## config.mk

```make
export PLATFORM = ihp-sg13g2
export DESIGN_NAME = fpdiv_ctrl_flat
export DESIGN_NICKNAME = d
export VERILOG_FILES = /design/src/rtl/fpdiv_ctrl_if.sv /design/src/rtl/fpdiv_ctrl.sv /design/src/flat_wrapper.sv
export SDC_FILE = /design/constraint.sdc
export NUM_CORES = 1
export LEC_CHECK = 0
export BUFFER_PORTS_ARGS = -buffer_cell sg13g2_buf_2
export CAP_MARGIN = 20
export CORE_MARGIN = 18
export CORE_UTILIZATION = 30
export DETAILED_ROUTE_END_ITERATION = 6
export GPL_ROUTABILITY_DRIVEN = 0
export SETUP_SLACK_MARGIN = 0.3
export SLEW_MARGIN = 5
export SYNTH_ARGS = -nofsm -noshare
export SYNTH_HDL_FRONTEND = slang
export SYNTH_SLANG_ARGS = --single-unit
```

## constraint.sdc

```tcl
create_clock -name clk -period 0.8 [get_ports clk]
set_input_delay 0 -clock clk [delete_from_list [all_inputs] [get_ports clk]]
set_output_delay 0 -clock clk [all_outputs]
set_load 0.01 [all_outputs]
```

## src/rtl/fpdiv_ctrl_if.sv

```systemverilog
// Control bundle between the issuing unit, the Goldschmidt
// sequencer and the fpdiv datapath control pins.
interface fpdiv_ctrl_if;
  logic       start;
  logic [1:0] sel_muxa;
  logic [1:0] sel_muxb;
  logic       loada;
  logic       loadb;
  logic       loadc;
  logic       busy;
  logic       done;
  logic [3:0] iter;

  modport master (
    output start,
    input  sel_muxa,
    input  sel_muxb,
    input  loada,
    input  loadb,
    input  loadc,
    input  busy,
    input  done,
    input  iter
  );

  modport slave (
    input  start,
    output sel_muxa,
    output sel_muxb,
    output loada,
    output loadb,
    output loadc,
    output busy,
    output done,
    output iter
  );
endinterface

```

## src/rtl/fpdiv_ctrl.sv

```systemverilog
// Goldschmidt divider sequencer: orders the multiply steps on the
// shared multiplier and times the register loads. Moore outputs.
module fpdiv_ctrl #(
  parameter int ITER    = 2,
  parameter int MUL_LAT = 1
) (
  input logic         clk,
  input logic         reset,
  fpdiv_ctrl_if.slave bus
);

  localparam int CW = $clog2(MUL_LAT) + 1;
  localparam logic [CW-1:0] CNT_TOP = CW'(MUL_LAT - 1);
  localparam logic [3:0] ITER_LAST =
    4'((ITER > 0) ? ITER - 1 : 0);

  typedef enum logic [2:0] {
    S_IDLE,
    S_Q0,
    S_D0,
    S_QI,
    S_DI,
    S_DONE
  } state_t;

  state_t        state_q, state_d;
  logic [CW-1:0] cnt_q, cnt_d;
  logic [3:0]    iter_q, iter_d;
  logic [1:0]    sela_q, sela_d;
  logic [1:0]    selb_q, selb_d;
  logic          loadab_q, loadab_d;
  logic          loadc_q, loadc_d;
  logic          busy_q, busy_d;
  logic          done_q, done_d;
  logic          last;
  logic          fin;

  assign last = (cnt_q == '0);

  always_comb begin
    state_d = state_q;
    cnt_d   = cnt_q;
    iter_d  = iter_q;
    case (state_q)
      S_IDLE: begin
        if (bus.start) begin
          state_d = S_Q0;
          cnt_d   = CNT_TOP;
          iter_d  = '0;
        end
      end
      S_Q0, S_D0, S_QI, S_DI: begin
        if (!last) begin
          cnt_d = cnt_q - CW'(1);
        end else begin
          cnt_d = CNT_TOP;
          case (state_q)
            S_Q0: state_d = S_D0;
            S_D0: state_d = (ITER == 0) ? S_DONE : S_QI;
            S_QI: state_d = S_DI;
            default: begin
              iter_d  = iter_q + 4'd1;
              state_d = (iter_q == ITER_LAST) ? S_DONE : S_QI;
            end
          endcase
        end
      end
      S_DONE: begin
        state_d = S_IDLE;
        iter_d  = '0;
      end
      default: begin
        state_d = S_IDLE;
        cnt_d   = '0;
        iter_d  = '0;
      end
    endcase
  end

  // Outputs decode the next state so they are valid the cycle it is entered.
  assign fin = (cnt_d == '0);

  always_comb begin
    sela_d   = 2'b00;
    selb_d   = 2'b00;
    loadab_d = 1'b0;
    loadc_d  = 1'b0;
    busy_d   = 1'b0;
    done_d   = 1'b0;
    case (state_d)
      S_Q0: begin
        sela_d  = 2'b10;
        selb_d  = 2'b01;
        loadc_d = fin;
        busy_d  = 1'b1;
      end
      S_D0: begin
        sela_d   = 2'b10;
        selb_d   = 2'b00;
        loadab_d = fin;
        busy_d   = 1'b1;
      end
      S_QI: begin
        sela_d  = 2'b00;
        selb_d  = 2'b11;
        loadc_d = fin;
        busy_d  = 1'b1;
      end
      S_DI: begin
        sela_d   = 2'b00;
        selb_d   = 2'b10;
        loadab_d = fin;
        busy_d   = 1'b1;
      end
      S_DONE: done_d = 1'b1;
      default: ;
    endcase
  end

  always_ff @(posedge clk or posedge reset) begin
    if (reset) begin
      state_q  <= S_IDLE;
      cnt_q    <= '0;
      iter_q   <= '0;
      sela_q   <= 2'b00;
      selb_q   <= 2'b00;
      loadab_q <= 1'b0;
      loadc_q  <= 1'b0;
      busy_q   <= 1'b0;
      done_q   <= 1'b0;
    end else begin
      state_q  <= state_d;
      cnt_q    <= cnt_d;
      iter_q   <= iter_d;
      sela_q   <= sela_d;
      selb_q   <= selb_d;
      loadab_q <= loadab_d;
      loadc_q  <= loadc_d;
      busy_q   <= busy_d;
      done_q   <= done_d;
    end
  end

  assign bus.sel_muxa = sela_q;
  assign bus.sel_muxb = selb_q;
  assign bus.loada    = loadab_q;
  assign bus.loadb    = loadab_q;
  assign bus.loadc    = loadc_q;
  assign bus.busy     = busy_q;
  assign bus.done     = done_q;
  assign bus.iter     = iter_q;

endmodule

```

## src/flat_wrapper.sv

```systemverilog
// flat-port wrapper written by rule: the top's interface ports become plain ports
module fpdiv_ctrl_flat 
#(
  parameter int ITER    = 2,
  parameter int MUL_LAT = 1
)
  (clk, reset, bus_start, bus_sel_muxa, bus_sel_muxb, bus_loada, bus_loadb, bus_loadc, bus_busy, bus_done, bus_iter);
  fpdiv_ctrl_if bus_i ();
  input logic clk;
  input logic reset;
  input wire logic [$bits(bus_i.start)-1:0] bus_start;
  output wire logic [$bits(bus_i.sel_muxa)-1:0] bus_sel_muxa;
  output wire logic [$bits(bus_i.sel_muxb)-1:0] bus_sel_muxb;
  output wire logic [$bits(bus_i.loada)-1:0] bus_loada;
  output wire logic [$bits(bus_i.loadb)-1:0] bus_loadb;
  output wire logic [$bits(bus_i.loadc)-1:0] bus_loadc;
  output wire logic [$bits(bus_i.busy)-1:0] bus_busy;
  output wire logic [$bits(bus_i.done)-1:0] bus_done;
  output wire logic [$bits(bus_i.iter)-1:0] bus_iter;
  assign bus_i.start = bus_start;
  assign bus_sel_muxa = bus_i.sel_muxa;
  assign bus_sel_muxb = bus_i.sel_muxb;
  assign bus_loada = bus_i.loada;
  assign bus_loadb = bus_i.loadb;
  assign bus_loadc = bus_i.loadc;
  assign bus_busy = bus_i.busy;
  assign bus_done = bus_i.done;
  assign bus_iter = bus_i.iter;
  fpdiv_ctrl #(.ITER(ITER), .MUL_LAT(MUL_LAT)) u_core (.clk(clk), .reset(reset), .bus(bus_i));
endmodule
```

# --- Yosys cells after proc, flatten, opt, wreduce, memory -nomap -nowiden ---
# Index checks and enable logic that the tools add are counted.
# W data, S select, Z words.
totals:
  inputBits: 3
  regBits: 16
  word_cells: 52
  out_inout_bits: 13
classes:
  add_sub_neg: 2
  n_reduce_logical: 8
  muxes: 18
  eq_ne: 14
  n_bitwise: 1
op_table:
  columns: ["operator", "n"]
  rows:
  - ["$eq A3 B2 Y1 const B", 4]
  - ["$eq A3 B3 Y1 const B", 4]
  - ["$mux W4", 3]
  - ["$mux W3", 3]
  - ["$pmux W3 S3", 1]
  - ["$pmux W4 S2", 1]
  - ["$reduce_or A4 Y1", 2]
  - ["$eq A3 B1 Y1 const B", 2]
  - ["$mux W1", 6]
  - ["$ne A2 B2 Y1 const B", 3]
  - ["$pmux W2 S3", 1]
  - ["$pmux W3 S2", 1]
  - ["$reduce_or A2 Y1", 3]
  - ["$add A4 B1 Y4 const B", 1]
  - ["$eq A4 B1 Y1 const B", 1]
  - ["$logic_not A3 Y1", 1]
  - ["$pmux W1 S3", 1]
  - ["$reduce_and A3 Y1", 1]
  - ["$reduce_or A3 Y1", 1]
  - ["$mux W2", 1]
  - ["$not A1 Y1", 1]
  - ["$sub A1 B1 Y1 const B", 1]

# --- Logic depth before layout (Yosys ltp) ---
# Gate-level depths: netlist (run 1).
depth:
  word_depth: 8
  mapped_depth: 5
  mapped_depth_nobuf: 4

# --- Worst setup path before layout (run 1) ---
# Ideal clock, no wire load.
synth_path:
  path_kind: "flip-flop to flip-flop"
  from: "register u_core.state_q[0]"
  to: "register u_core.iter_q[3], in the netlist u_core.bus.iter[3]"
  path_buffers: 1
  path_slack_ns: 0.012
  setup_ns: 0.121
  period_less_slack_ns: 0.788
  t_arrival_ns: 0.667
  required_ns: 0.679
  stages_incl_launch_ff: 6
  path_cell_list: "dfrbpq_1 > buf_16 > nor2_2 > nand3_1 > or3_1 > nand3_1"
synth_via:
  elab_chain_len: 4
  elab_cells_between_ends: 12
  cone_classes: "eq/ne: 7; mux: 1; reduce/logical: 4"
synth_lines:
  columns: ["element", "line_no", "rtl"]
  rows:
  - ["start, declared", "fpdiv_ctrl.sv:26", "state_t state_q, state_d;"]
  - ["start signal, assigned", "fpdiv_ctrl.sv:132", "state_q <= state_d;"]
  - ["$eq A3 B3 Y1, or another cell as far along", "fpdiv_ctrl.sv:44", "case (state_q)"]
  - ["$reduce_or A4 Y1 or $reduce_or A3 Y1 (tied branches)", null, null]
  - ["$ne A2 B2 Y1 (no line)", null, null]
  - ["$reduce_and A3 Y1 (no line)", null, null]
  - ["end signal, assigned", "fpdiv_ctrl.sv:134", "iter_q <= iter_d;"]
  - ["end, declared", "fpdiv_ctrl.sv:28", "logic [3:0] iter_q, iter_d;"]
# Parallel ways exist; a longest one is shown, timed or not.
# A chain may end at the register's enable or synchronous reset.

# --- Final worst setup path (run 1) ---
layout_path:
  from: "register u_core.state_q[1]"
  to: "register u_core.iter_q[3], in the netlist u_core.bus.iter[3]"
# Same word-level chain as after synthesis.

==> results of run 1 <==
-- Yosys cell counts --
| cell type | n |
|---|---|
| a21oi_1 | 7 |
| a21oi_2 | 1 |
| and2_1 | 1 |
| and2_2 | 1 |
| and4_1 | 1 |
| buf_1 | 4 |
| buf_16 | 1 |
| buf_2 | 1 |
| dfrbpq_1 | 14 |
| inv_1 | 3 |
| nand2_1 | 10 |
| nand2b_1 | 5 |
| nand3_1 | 6 |
| nand3b_1 | 2 |
| nand4_1 | 1 |
| nor2_1 | 1 |
| nor2_2 | 1 |
| nor2b_1 | 5 |
| nor3_1 | 3 |
| o21ai_1 | 11 |
| or2_1 | 1 |
| or3_1 | 1 |
| tielo | 1 |
| xnor2_1 | 3 |
-- worst min-delay path: stages --
cell and delay (ns):
buf_2 0.10, nor3_2 0.06, a21oi_2 0.04, nor3_2 0.03
-- cells in the final DEF (no fill, tap or decap), types with 2 or more instances in the layout --
cell | Yosys | routed
a21oi_1 | 7 | 3
a21oi_2 | 1 | 5
and2_2 | 1 | 2
buf_1 | 4 | 17
buf_2 | 1 | 17
buf_8 | 0 | 12
dfrbpq_1 | 14 | 5
dfrbpq_2 | 0 | 9
inv_1 | 3 | 2
nand2_1 | 10 | 9
nand2b_1 | 5 | 5
nand3_1 | 6 | 6
nand3b_1 | 2 | 2
nor2_2 | 1 | 2
nor2b_2 | 0 | 5
nor3_2 | 0 | 2
o21ai_1 | 11 | 11
xnor2_1 | 3 | 3
-- metrics by stage --
stage / setup slack, ns / cells / util [%] / hold WS [ns] / power (mW)
4_1_cts: 0.0496 / 122 / 39.9 / 0.0639 / 2.69
3_3_place_gp: 0.0370 / 101 / 35.0 / 0.231 / 2.24
2_1_floorplan: 0.0458 / 85 / - / 0.125 / 2.13
5_1_grt: -0.0431 / 125 / 44.7 / 0.0683 / 3.19
6_report: 0.0264 / 125 / 44.7 / 0.0677 / 3.03
3_5_place_dp: -0.00548 / 101 / 35.0 / 0.228 / 2.26
-- path summary, 6_finish.rpt --
kind | to | from | slack [ns] | depth (start not counted)
min in group asynchronous | u_core.bus.iter[0] | reset | 0.20 | 2
max in group asynchronous | u_core.bus.done | reset | 0.48 | 3
worst min register to register | u_core.bus.iter[2] | u_core.bus.iter[2] | 0.37 | 2
worst min-delay path | u_core.cnt_q | bus_start | 0.07 | 4
worst max register to register | u_core.bus.iter[3] | u_core.state_q[1] | 0.03 | 4
worst max-delay path | u_core.bus.iter[3] | u_core.state_q[1] | 0.03 | 4
-- sequential cells by signal, summed over array words and instances (netlist names) --
| name | count |
|---|---|
| u_core.bus.busy | 1 |
| u_core.bus.done | 1 |
| u_core.bus.iter | 4 |
| u_core.bus.loada | 1 |
| u_core.bus.sel_muxa | 1 |
| u_core.bus.sel_muxb | 2 |
| u_core.cnt_q | 1 |
| u_core.state_q | 3 |
-- layer usage --
layer / vias to the layer above / wire length [um] / global-route usage [%]
Metal1: 373 / - / -
Metal2: 333 / 1610 / 10.2
Metal3: 23 / 1120 / 5.44
Metal4: 0 / 123 / 0
Metal5: - / 0 / 0
-- cell families (layout without fill, tap and decap cells) --
logic type	after synthesis	count (layout)	share of synthesized area, %
AOI/OAI and AO/OA	19	19	13.0
xor gates and xnor gates	3	3	3.18
buffers and inverters	9	49	7.28
DFF	14	14	50.1
other	1	1	0.530
and+or+nand+nor	39	39	26.0
-- area by class of cell --
cell class / instances / area (um^2) / area share [%]
Inverter: 3 / 18.1 / 0.941
Multi-Input combinational cell: 61 / 640 / 33.2
Timing Repair Buffer: 42 / 526 / 27.3
Clock buffer: 4 / 34.5 / 1.79
Sequential cell: 14 / 702 / 36.4
Tie cell: 1 / 7.26 / 0.376
-- report_power, final --
part           internal, mW  switching (mW)
logic                 0.788           0.600
clock network        0.0896           0.144
registers              1.28           0.122
total                  2.16           0.866
-- what timing repair did --
action | in CTS | in global routing
gates resized for setup | 13 | 23
pin swaps | 7 | 6
setup endpoints to repair | 20 | 20
setup buffers | 17 | 3
==> results.cfg, run 1 <==
[detailed_routing]
dr.first_iter.drc_count = 45
post-route-drc-count = 0
wl_um = 2850
detail_route.wl_per_cell_um = 22.8
vias = 729
drtPass1Iterations = 4
vias_per_cell = 5.83
postRouteAntennaNets = 0

[critical_path]
startpoint_type = flip-flop
slowest_stage = dfrbpq_2
critical_path_required_ns = 0.86
end_kind = flip-flop
crit_arrival_ns = 0.84
worst-path-buf-inv = 0
cp_top_family = simple AND/OR/NAND/NOR gates
crit_type = flip-flop to flip-flop
cp_max_fo = 5
cpMostUsedCell = nand3_1
critical_path.max_stage_delay_ns = 0.23
crit_chain = nor2_2 > nand3_1 > or3_1 > nand3_1

[power_and_ir_drop]
vdd_drop_max_uv = 10600
leakage_nw = 163
power.density_nw_per_um2 = 1570

[clock_network]
h-tree-depth = 1
cts_made_buffers = 3
clk_pin_slew_ns = 0.08
clock_latency_ns = 0.18
clkSinkCount = 14
clock_tree.buffer_depth = 2
tritoncts = done
ctsHoldBuffers = 0
cts_root_buffer = buf_2

[floorplan]
die_w_um = 104
core_area_um2 = 4320
pin_count = 16
die-area_um2 = 10700
num_rows = 17
die_h_um = 104
tap-cell-count = 0
initial_core_util_pct = 31.7

[timing]
setup_tns_ns = 0
drv_fanout = 0
fmax_ghz = 1.29
setup_violations = 0
fin_crit_ns = 0.774
period_share_pct = 96.7
rsz0062_at_grt = true
slew_headroom_pct = 91.2
slew_violations = 0
worst_pin_slew_ns = 0.221
skew_ns = 0.00256
hold_violations = 0

[placement]
placed_area_um2 = 1510
hpwl_um = 1840
io_buffers = 14

[logic_synthesis]
ys_types = 24
syn_area_um2 = 1370
ys_ff_latch = 14
synth.top_cell.area_share_pct = 50.1
yosysSeqAreaShare_pct = 50.1
synth_nets = 88
syn_inst = 85
ys_top_cells_by_area = dfrbpq_1 (50%), o21ai_1 (7.3%), nand2_1 (5.3%), a21oi_1 (4.6%), nand3_1 (4.0%)
synth.avg_cell_area_um2 = 16.1
yosys_warnings = 1
synth_area_leader_cell = dfrbpq_1

[global_route]
grt_pass1_vias = 702
gr-usage-all-layers_pct = 3.74
antenna_found_initial = 0
grt-ovfl-total = 0
grt_pass1_wl_um = 4420
grt_max_degree = 9

[finish]
n_fill_cell = 263
design_area_um2 = 1930
nets = 129
area_delta_synth_final_pct = 40.8
drive_above_1_share_pct = 44.8
n_antenna_cell = 0

[flow_run]
max-cap-violations = 0

[run_status]
status = finished, final reports clean

[min_path]
min_path_type = primary input to flip-flop
No activity file was read; power rests on OpenSTA's default activity.
==> run 2, diff against run 1 <==
--- a/config.mk
+++ b/config.mk
@@ -7,10 +7,13 @@
 export LEC_CHECK = 0
 export BUFFER_PORTS_ARGS = -buffer_cell sg13g2_buf_2
 export CAP_MARGIN = 20
+export CELL_PAD_IN_SITES_DETAIL_PLACEMENT = 0
+export CELL_PAD_IN_SITES_GLOBAL_PLACEMENT = 2
 export CORE_MARGIN = 18
 export CORE_UTILIZATION = 30
 export DETAILED_ROUTE_END_ITERATION = 6
 export GPL_ROUTABILITY_DRIVEN = 0
+export PLACE_DENSITY_LB_ADDON = 0.1
 export SETUP_SLACK_MARGIN = 0.3
 export SLEW_MARGIN = 5
 export SYNTH_ARGS = -nofsm -noshare
==> results.cfg, run 2 (same netlist as run 1, synthesis figures left out) <==
[detailed_routing]
vias = 669
dr.first_iter.drc_count = 18
wirelength_metal2_um = 1380
detail_route.wl_per_cell_um = 21.7
dr_wl_metal4_um = 19
postRouteAntennaNets = 0
route.metal3.wl_um = 1140
wl_um = 2540
post-route-drc-count = 0
vias_per_cell = 5.72
drtPass1Iterations = 3

[placement]
pre_cts_ws_ns = 0.0487
placed_area_um2 = 1560
io_buffers = 14
hpwl_um = 1950
dp_cells = 108

[timing]
skew_ns = 0.00609
slew_violations = 0
period_share_pct = 92.9
slew_headroom_pct = 91.5
setup_ws_ns = 0.0568
setup_violations = 0
drv_fanout = 0
fin_crit_ns = 0.743
fmax_ghz = 1.35
rsz0062_at_grt = true
hold_violations = 0
worst_pin_slew_ns = 0.213

[clock_network]
clock_latency_ns = 0.17
clk_pin_slew_ns = 0.08
clkSinkCount = 14
tritoncts = done
h-tree-depth = 1
ctsHoldBuffers = 0
clock_tree.buffer_depth = 2
cts_root_buffer = buf_2
cts_made_buffers = 3

[floorplan]
initial_core_util_pct = 31.7
pin_count = 16
core_area_um2 = 4320
tap-cell-count = 0
die_h_um = 104
die_w_um = 104
num_rows = 17
die-area_um2 = 10700

[global_route]
grt_pass1_vias = 709
grt_max_degree = 9
antenna_found_initial = 0
gr-usage-all-layers_pct = 3.62
grt-ovfl-total = 0
grt_pass1_wl_um = 4340

[finish]
largest_reg_flops = 4
final_cell_mix = buf_2 (19), o21ai_1 (11), buf_8 (11), buf_1 (8), dfrbpq_2 (8)
design_area_um2 = 1850
area_delta_synth_final_pct = 35.0
n_fill_cell = 283
drive_above_1_share_pct = 47.0
layout_commonest_cell = buf_2
n_antenna_cell = 0
finalNonFillerCells = 117
nets = 122
post-route-util_pct = 42.8

[critical_path]
worst-path-buf-inv = 0
crit_arrival_ns = 0.81
crit_cells = 4
critical_path_required_ns = 0.86
slowest_stage = dfrbpq_2
r2r_setup_slack_ns = 0.06
critical_path.max_stage_delay_ns = 0.25
r2r_cells = 4
crit_chain = nor2b_2 > and2_1 > o21ai_1 > nand3_1
end_kind = flip-flop
cp_max_fo = 6
r2r-end = u_core.bus.iter[3]
cp_top_family = simple AND/OR/NAND/NOR gates
startpoint_type = flip-flop
r2r_start = u_core.cnt_q
crit_path_end = u_core.bus.iter[3]
crit_type = flip-flop to flip-flop
crit_path_start = u_core.cnt_q

[power_and_ir_drop]
leakage_nw = 165
vdd_drop_max_uv = 15900
power.density_nw_per_um2 = 1490

[run_status]
status = finished, final reports clean

[min_path]
min_path_type = primary input to flip-flop

[flow_run]
max-cap-violations = 0
run 2: cell types whose count changed in the layout (fill, tap and decap cells not counted), sizes merged:
cell  before  now
buf       46   38
run 2: cell type report:
type / instances / area (um^2) / share of cell area [%]
sequential: 14 / 700 / 37.9
multi-input combinational: 61 / 635 / 34.3
inverter: 3 / 16.3 / 0.883
clock buffer: 3 / 27.2 / 1.47
timing repair buffer: 35 / 463 / 25.0
tie: 1 / 7.26 / 0.393
run 2: through the flow:
stage | power (mW) | hold WS (ns) | TNS (ns)
after floorplan | 2.13 | 0.125 | 0
after global placement | 2.33 | 0.231 | 0
after detailed placement | 2.30 | 0.229 | 0
after CTS | 2.75 | 0.0805 | 0
after global routing | 2.93 | 0.0955 | -0.0137
final | 2.76 | 0.0790 | 0
run 2: per-layer routing:
metal   GRT usage (%)  part of all wire [%]  up-vias
Metal1              -                     -      361
Metal5              0                     0        -
Metal2           9.47                    54      304
Metal3           5.54                    45        4
Metal4              0                  0.75        0
run 2: worst min-delay path by stage:
| stage | start | cells past startpoint | slack [ns] | to |
|---|---|---|---|---|
| detailed placement | u_core.bus.sel_muxb[1] | 1 | 0.23 | bus_sel_muxb[1] |
| floorplan | bus_start | 3 | 0.12 | u_core.cnt_q |
| global placement | u_core.bus.done | 1 | 0.23 | bus_done |
| CTS | bus_start | 4 | 0.08 | u_core.cnt_q |
| finish | bus_start | 4 | 0.08 | u_core.cnt_q |
| global route | bus_start | 4 | 0.1 | u_core.cnt_q |
run 2: report_power, final:
group,internal (mW),switching [mW]
sequential,1.28,0.0994
clock,0.0758,0.138
combinational,0.621,0.547
run 2: timing repair:
| action | in CTS | in global routing |
|---|---|---|
| gates resized for setup | 25 | 7 |
| setup buffers | 6 | 0 |
| cloned | 0 | 0 |
| pin swaps | 9 | 5 |
| setup endpoints to repair | 18 | 22 |
run 2: tightest hold or removal path: cells and delay by family:
kind	cells	cell delay, ns
AO/OA/AOI/OAI	1	0.04
AND/OR/NAND/NOR	2	0.08
buffers and inverters	1	0.11
==> run 3, diff against run 2 <==
--- a/config.mk
+++ b/config.mk
@@ -13,9 +13,11 @@
 export CORE_UTILIZATION = 30
 export DETAILED_ROUTE_END_ITERATION = 6
 export GPL_ROUTABILITY_DRIVEN = 0
-export PLACE_DENSITY_LB_ADDON = 0.1
+export PLACE_DENSITY = 0.78
+export RECOVER_POWER = 100
 export SETUP_SLACK_MARGIN = 0.3
 export SLEW_MARGIN = 5
 export SYNTH_ARGS = -nofsm -noshare
 export SYNTH_HDL_FRONTEND = slang
 export SYNTH_SLANG_ARGS = --single-unit
+export TNS_END_PERCENT = 100
==> results.cfg, run 3 (same netlist as run 1, synthesis figures left out) <==
[run_status]
status = finished, final reports clean

[clock_network]
h-tree-depth = 1
tritoncts = done
cts_root_buffer = buf_2
clkSinkCount = 14
clock_tree.buffer_depth = 2
cts_made_buffers = 3
clock_latency_ns = 0.18
clk_pin_slew_ns = 0.08

[power_and_ir_drop]
leakage_nw = 165
power.density_nw_per_um2 = 1520
power_mw = 2.77
vdd_drop_max_uv = 12000

[detailed_routing]
wl_um = 2750
postRouteAntennaNets = 0
vias_per_cell = 5.78
detail_route.wl_per_cell_um = 21.3
post-route-drc-count = 0
dr.first_iter.drc_count = 45
drtPass1Iterations = 4
vias = 746

[timing]
slew_violations = 0
skew_ns = 0.00819
period_share_pct = 94.6
setup_violations = 0
hold_violations = 0
slew_headroom_pct = 91.0
drv_fanout = 0
setup_ws_ns = 0.0431
fin_crit_ns = 0.757
rsz0062_at_grt = true
fmax_ghz = 1.32
worst_pin_slew_ns = 0.225

[finish]
post-route-util_pct = 42.2
largest_reg_flops = 4
nets = 134
layout_commonest_cell = buf_1
drive_above_1_share_pct = 32.6
finalNonFillerCells = 129
design_area_um2 = 1820
final_cell_mix = buf_1 (34), o21ai_1 (11), buf_2 (11), dfrbpq_1 (7), dfrbpq_2 (7)
n_antenna_cell = 0
area_delta_synth_final_pct = 33.1

[floorplan]
core_area_um2 = 4320
num_rows = 17
tap-cell-count = 0
die-area_um2 = 10700
die_h_um = 104
pin_count = 16
initial_core_util_pct = 31.7
die_w_um = 104

[critical_path]
crit_arrival_ns = 0.81
critical_path_required_ns = 0.86
startpoint_type = flip-flop
crit_type = flip-flop to flip-flop
cp_max_fo = 5
end_kind = flip-flop

[min_path]
min_path_type = primary input to flip-flop

[global_route]
grt-ovfl-total = 0
grt_pass1_vias = 675
gr-usage-all-layers_pct = 3.74
grt_pass1_wl_um = 4340
antenna_found_initial = 0
grt_max_degree = 9

[placement]
hpwl_um = 1800
io_buffers = 14
pre_cts_ws_ns = 0.0372
placed_area_um2 = 1520
dp_cells = 105

[flow_run]
max-cap-violations = 0
[run 3: cell types whose count changed in the layout (fill, tap and decap cells not counted)]
| cell | change |
|---|---|
| a21oi_1 | -1 |
| a21oi_2 | +1 |
| and2_1 | -1 |
| and2_2 | +1 |
| buf_1 | +26 |
| buf_2 | -8 |
| buf_4 | +1 |
| buf_8 | -7 |
| dfrbpq_1 | +1 |
| dfrbpq_2 | -1 |
| nand2_1 | +1 |
| nand2_2 | -1 |
| nor3_1 | -1 |
| nor3_2 | +1 |
[run 3: layout make-up]
cell class | count | area, um^2
clock buffers | 3 | 27.2
inverters | 3 | 16.3
flip-flops and latches | 14 | 699
multi-input cells | 61 | 646
fillers | 273 | 2490
tie cells | 1 | 7.26
repair buffers | 47 | 428
[run 3: power breakdown]
| part | total [mW] | switching (mW) | internal [mW] |
|---|---|---|---|
| Sequential | 1.38 | 0.0994 | 1.28 |
| Combinational | 1.17 | 0.595 | 0.576 |
| Clock | 0.218 | 0.142 | 0.0758 |
[run 3: stage by stage]
stage                     TNS [ns]  hold WS (ns)
final                            0         0.106
after floorplan                  0         0.125
after CTS                        0        0.0756
after global routing       -0.0960        0.0992
after global placement           0         0.231
after detailed placement         0         0.230
[run 3: metal layers]
metal | wire [um] | track usage (%) | vias up
Metal1 | - | - | 385
Metal2 | 1530 | 11.1 | 334
Metal3 | 1080 | 4.77 | 27
Metal5 | 0 | 0 | -
Metal4 | 145 | 0 | 0
[run 3: worst paths after layout]
kind	cells after the start	slack [ns]	start	end
setup / recovery	5	0.04	u_core.state_q[0]	u_core.bus.iter[0]
hold / removal	4	0.11	bus_start	u_core.cnt_q
setup reg to reg	5	0.04	u_core.state_q[0]	u_core.bus.iter[0]
hold reg to reg	2	0.39	u_core.bus.iter[3]	u_core.bus.done
max in group asynchronous	3	0.49	reset	u_core.bus.sel_muxb[0]
min in group asynchronous	3	0.24	reset	u_core.bus.iter[2]
[run 3: critical path, stage by stage, from the launching register on]
cell      delay (ns)
dfrbpq_2        0.23
nor2_2          0.09
buf_2           0.11
buf_1           0.07
nand3_1         0.08
o21ai_1         0.05
[run 3: repair_timing]
action	4_1_cts	5_1_grt
resized for setup	10	16
hold buffers	0	0
setup buffers	15	6
pin swaps	8	8
endpoints found under the setup margin	18	21
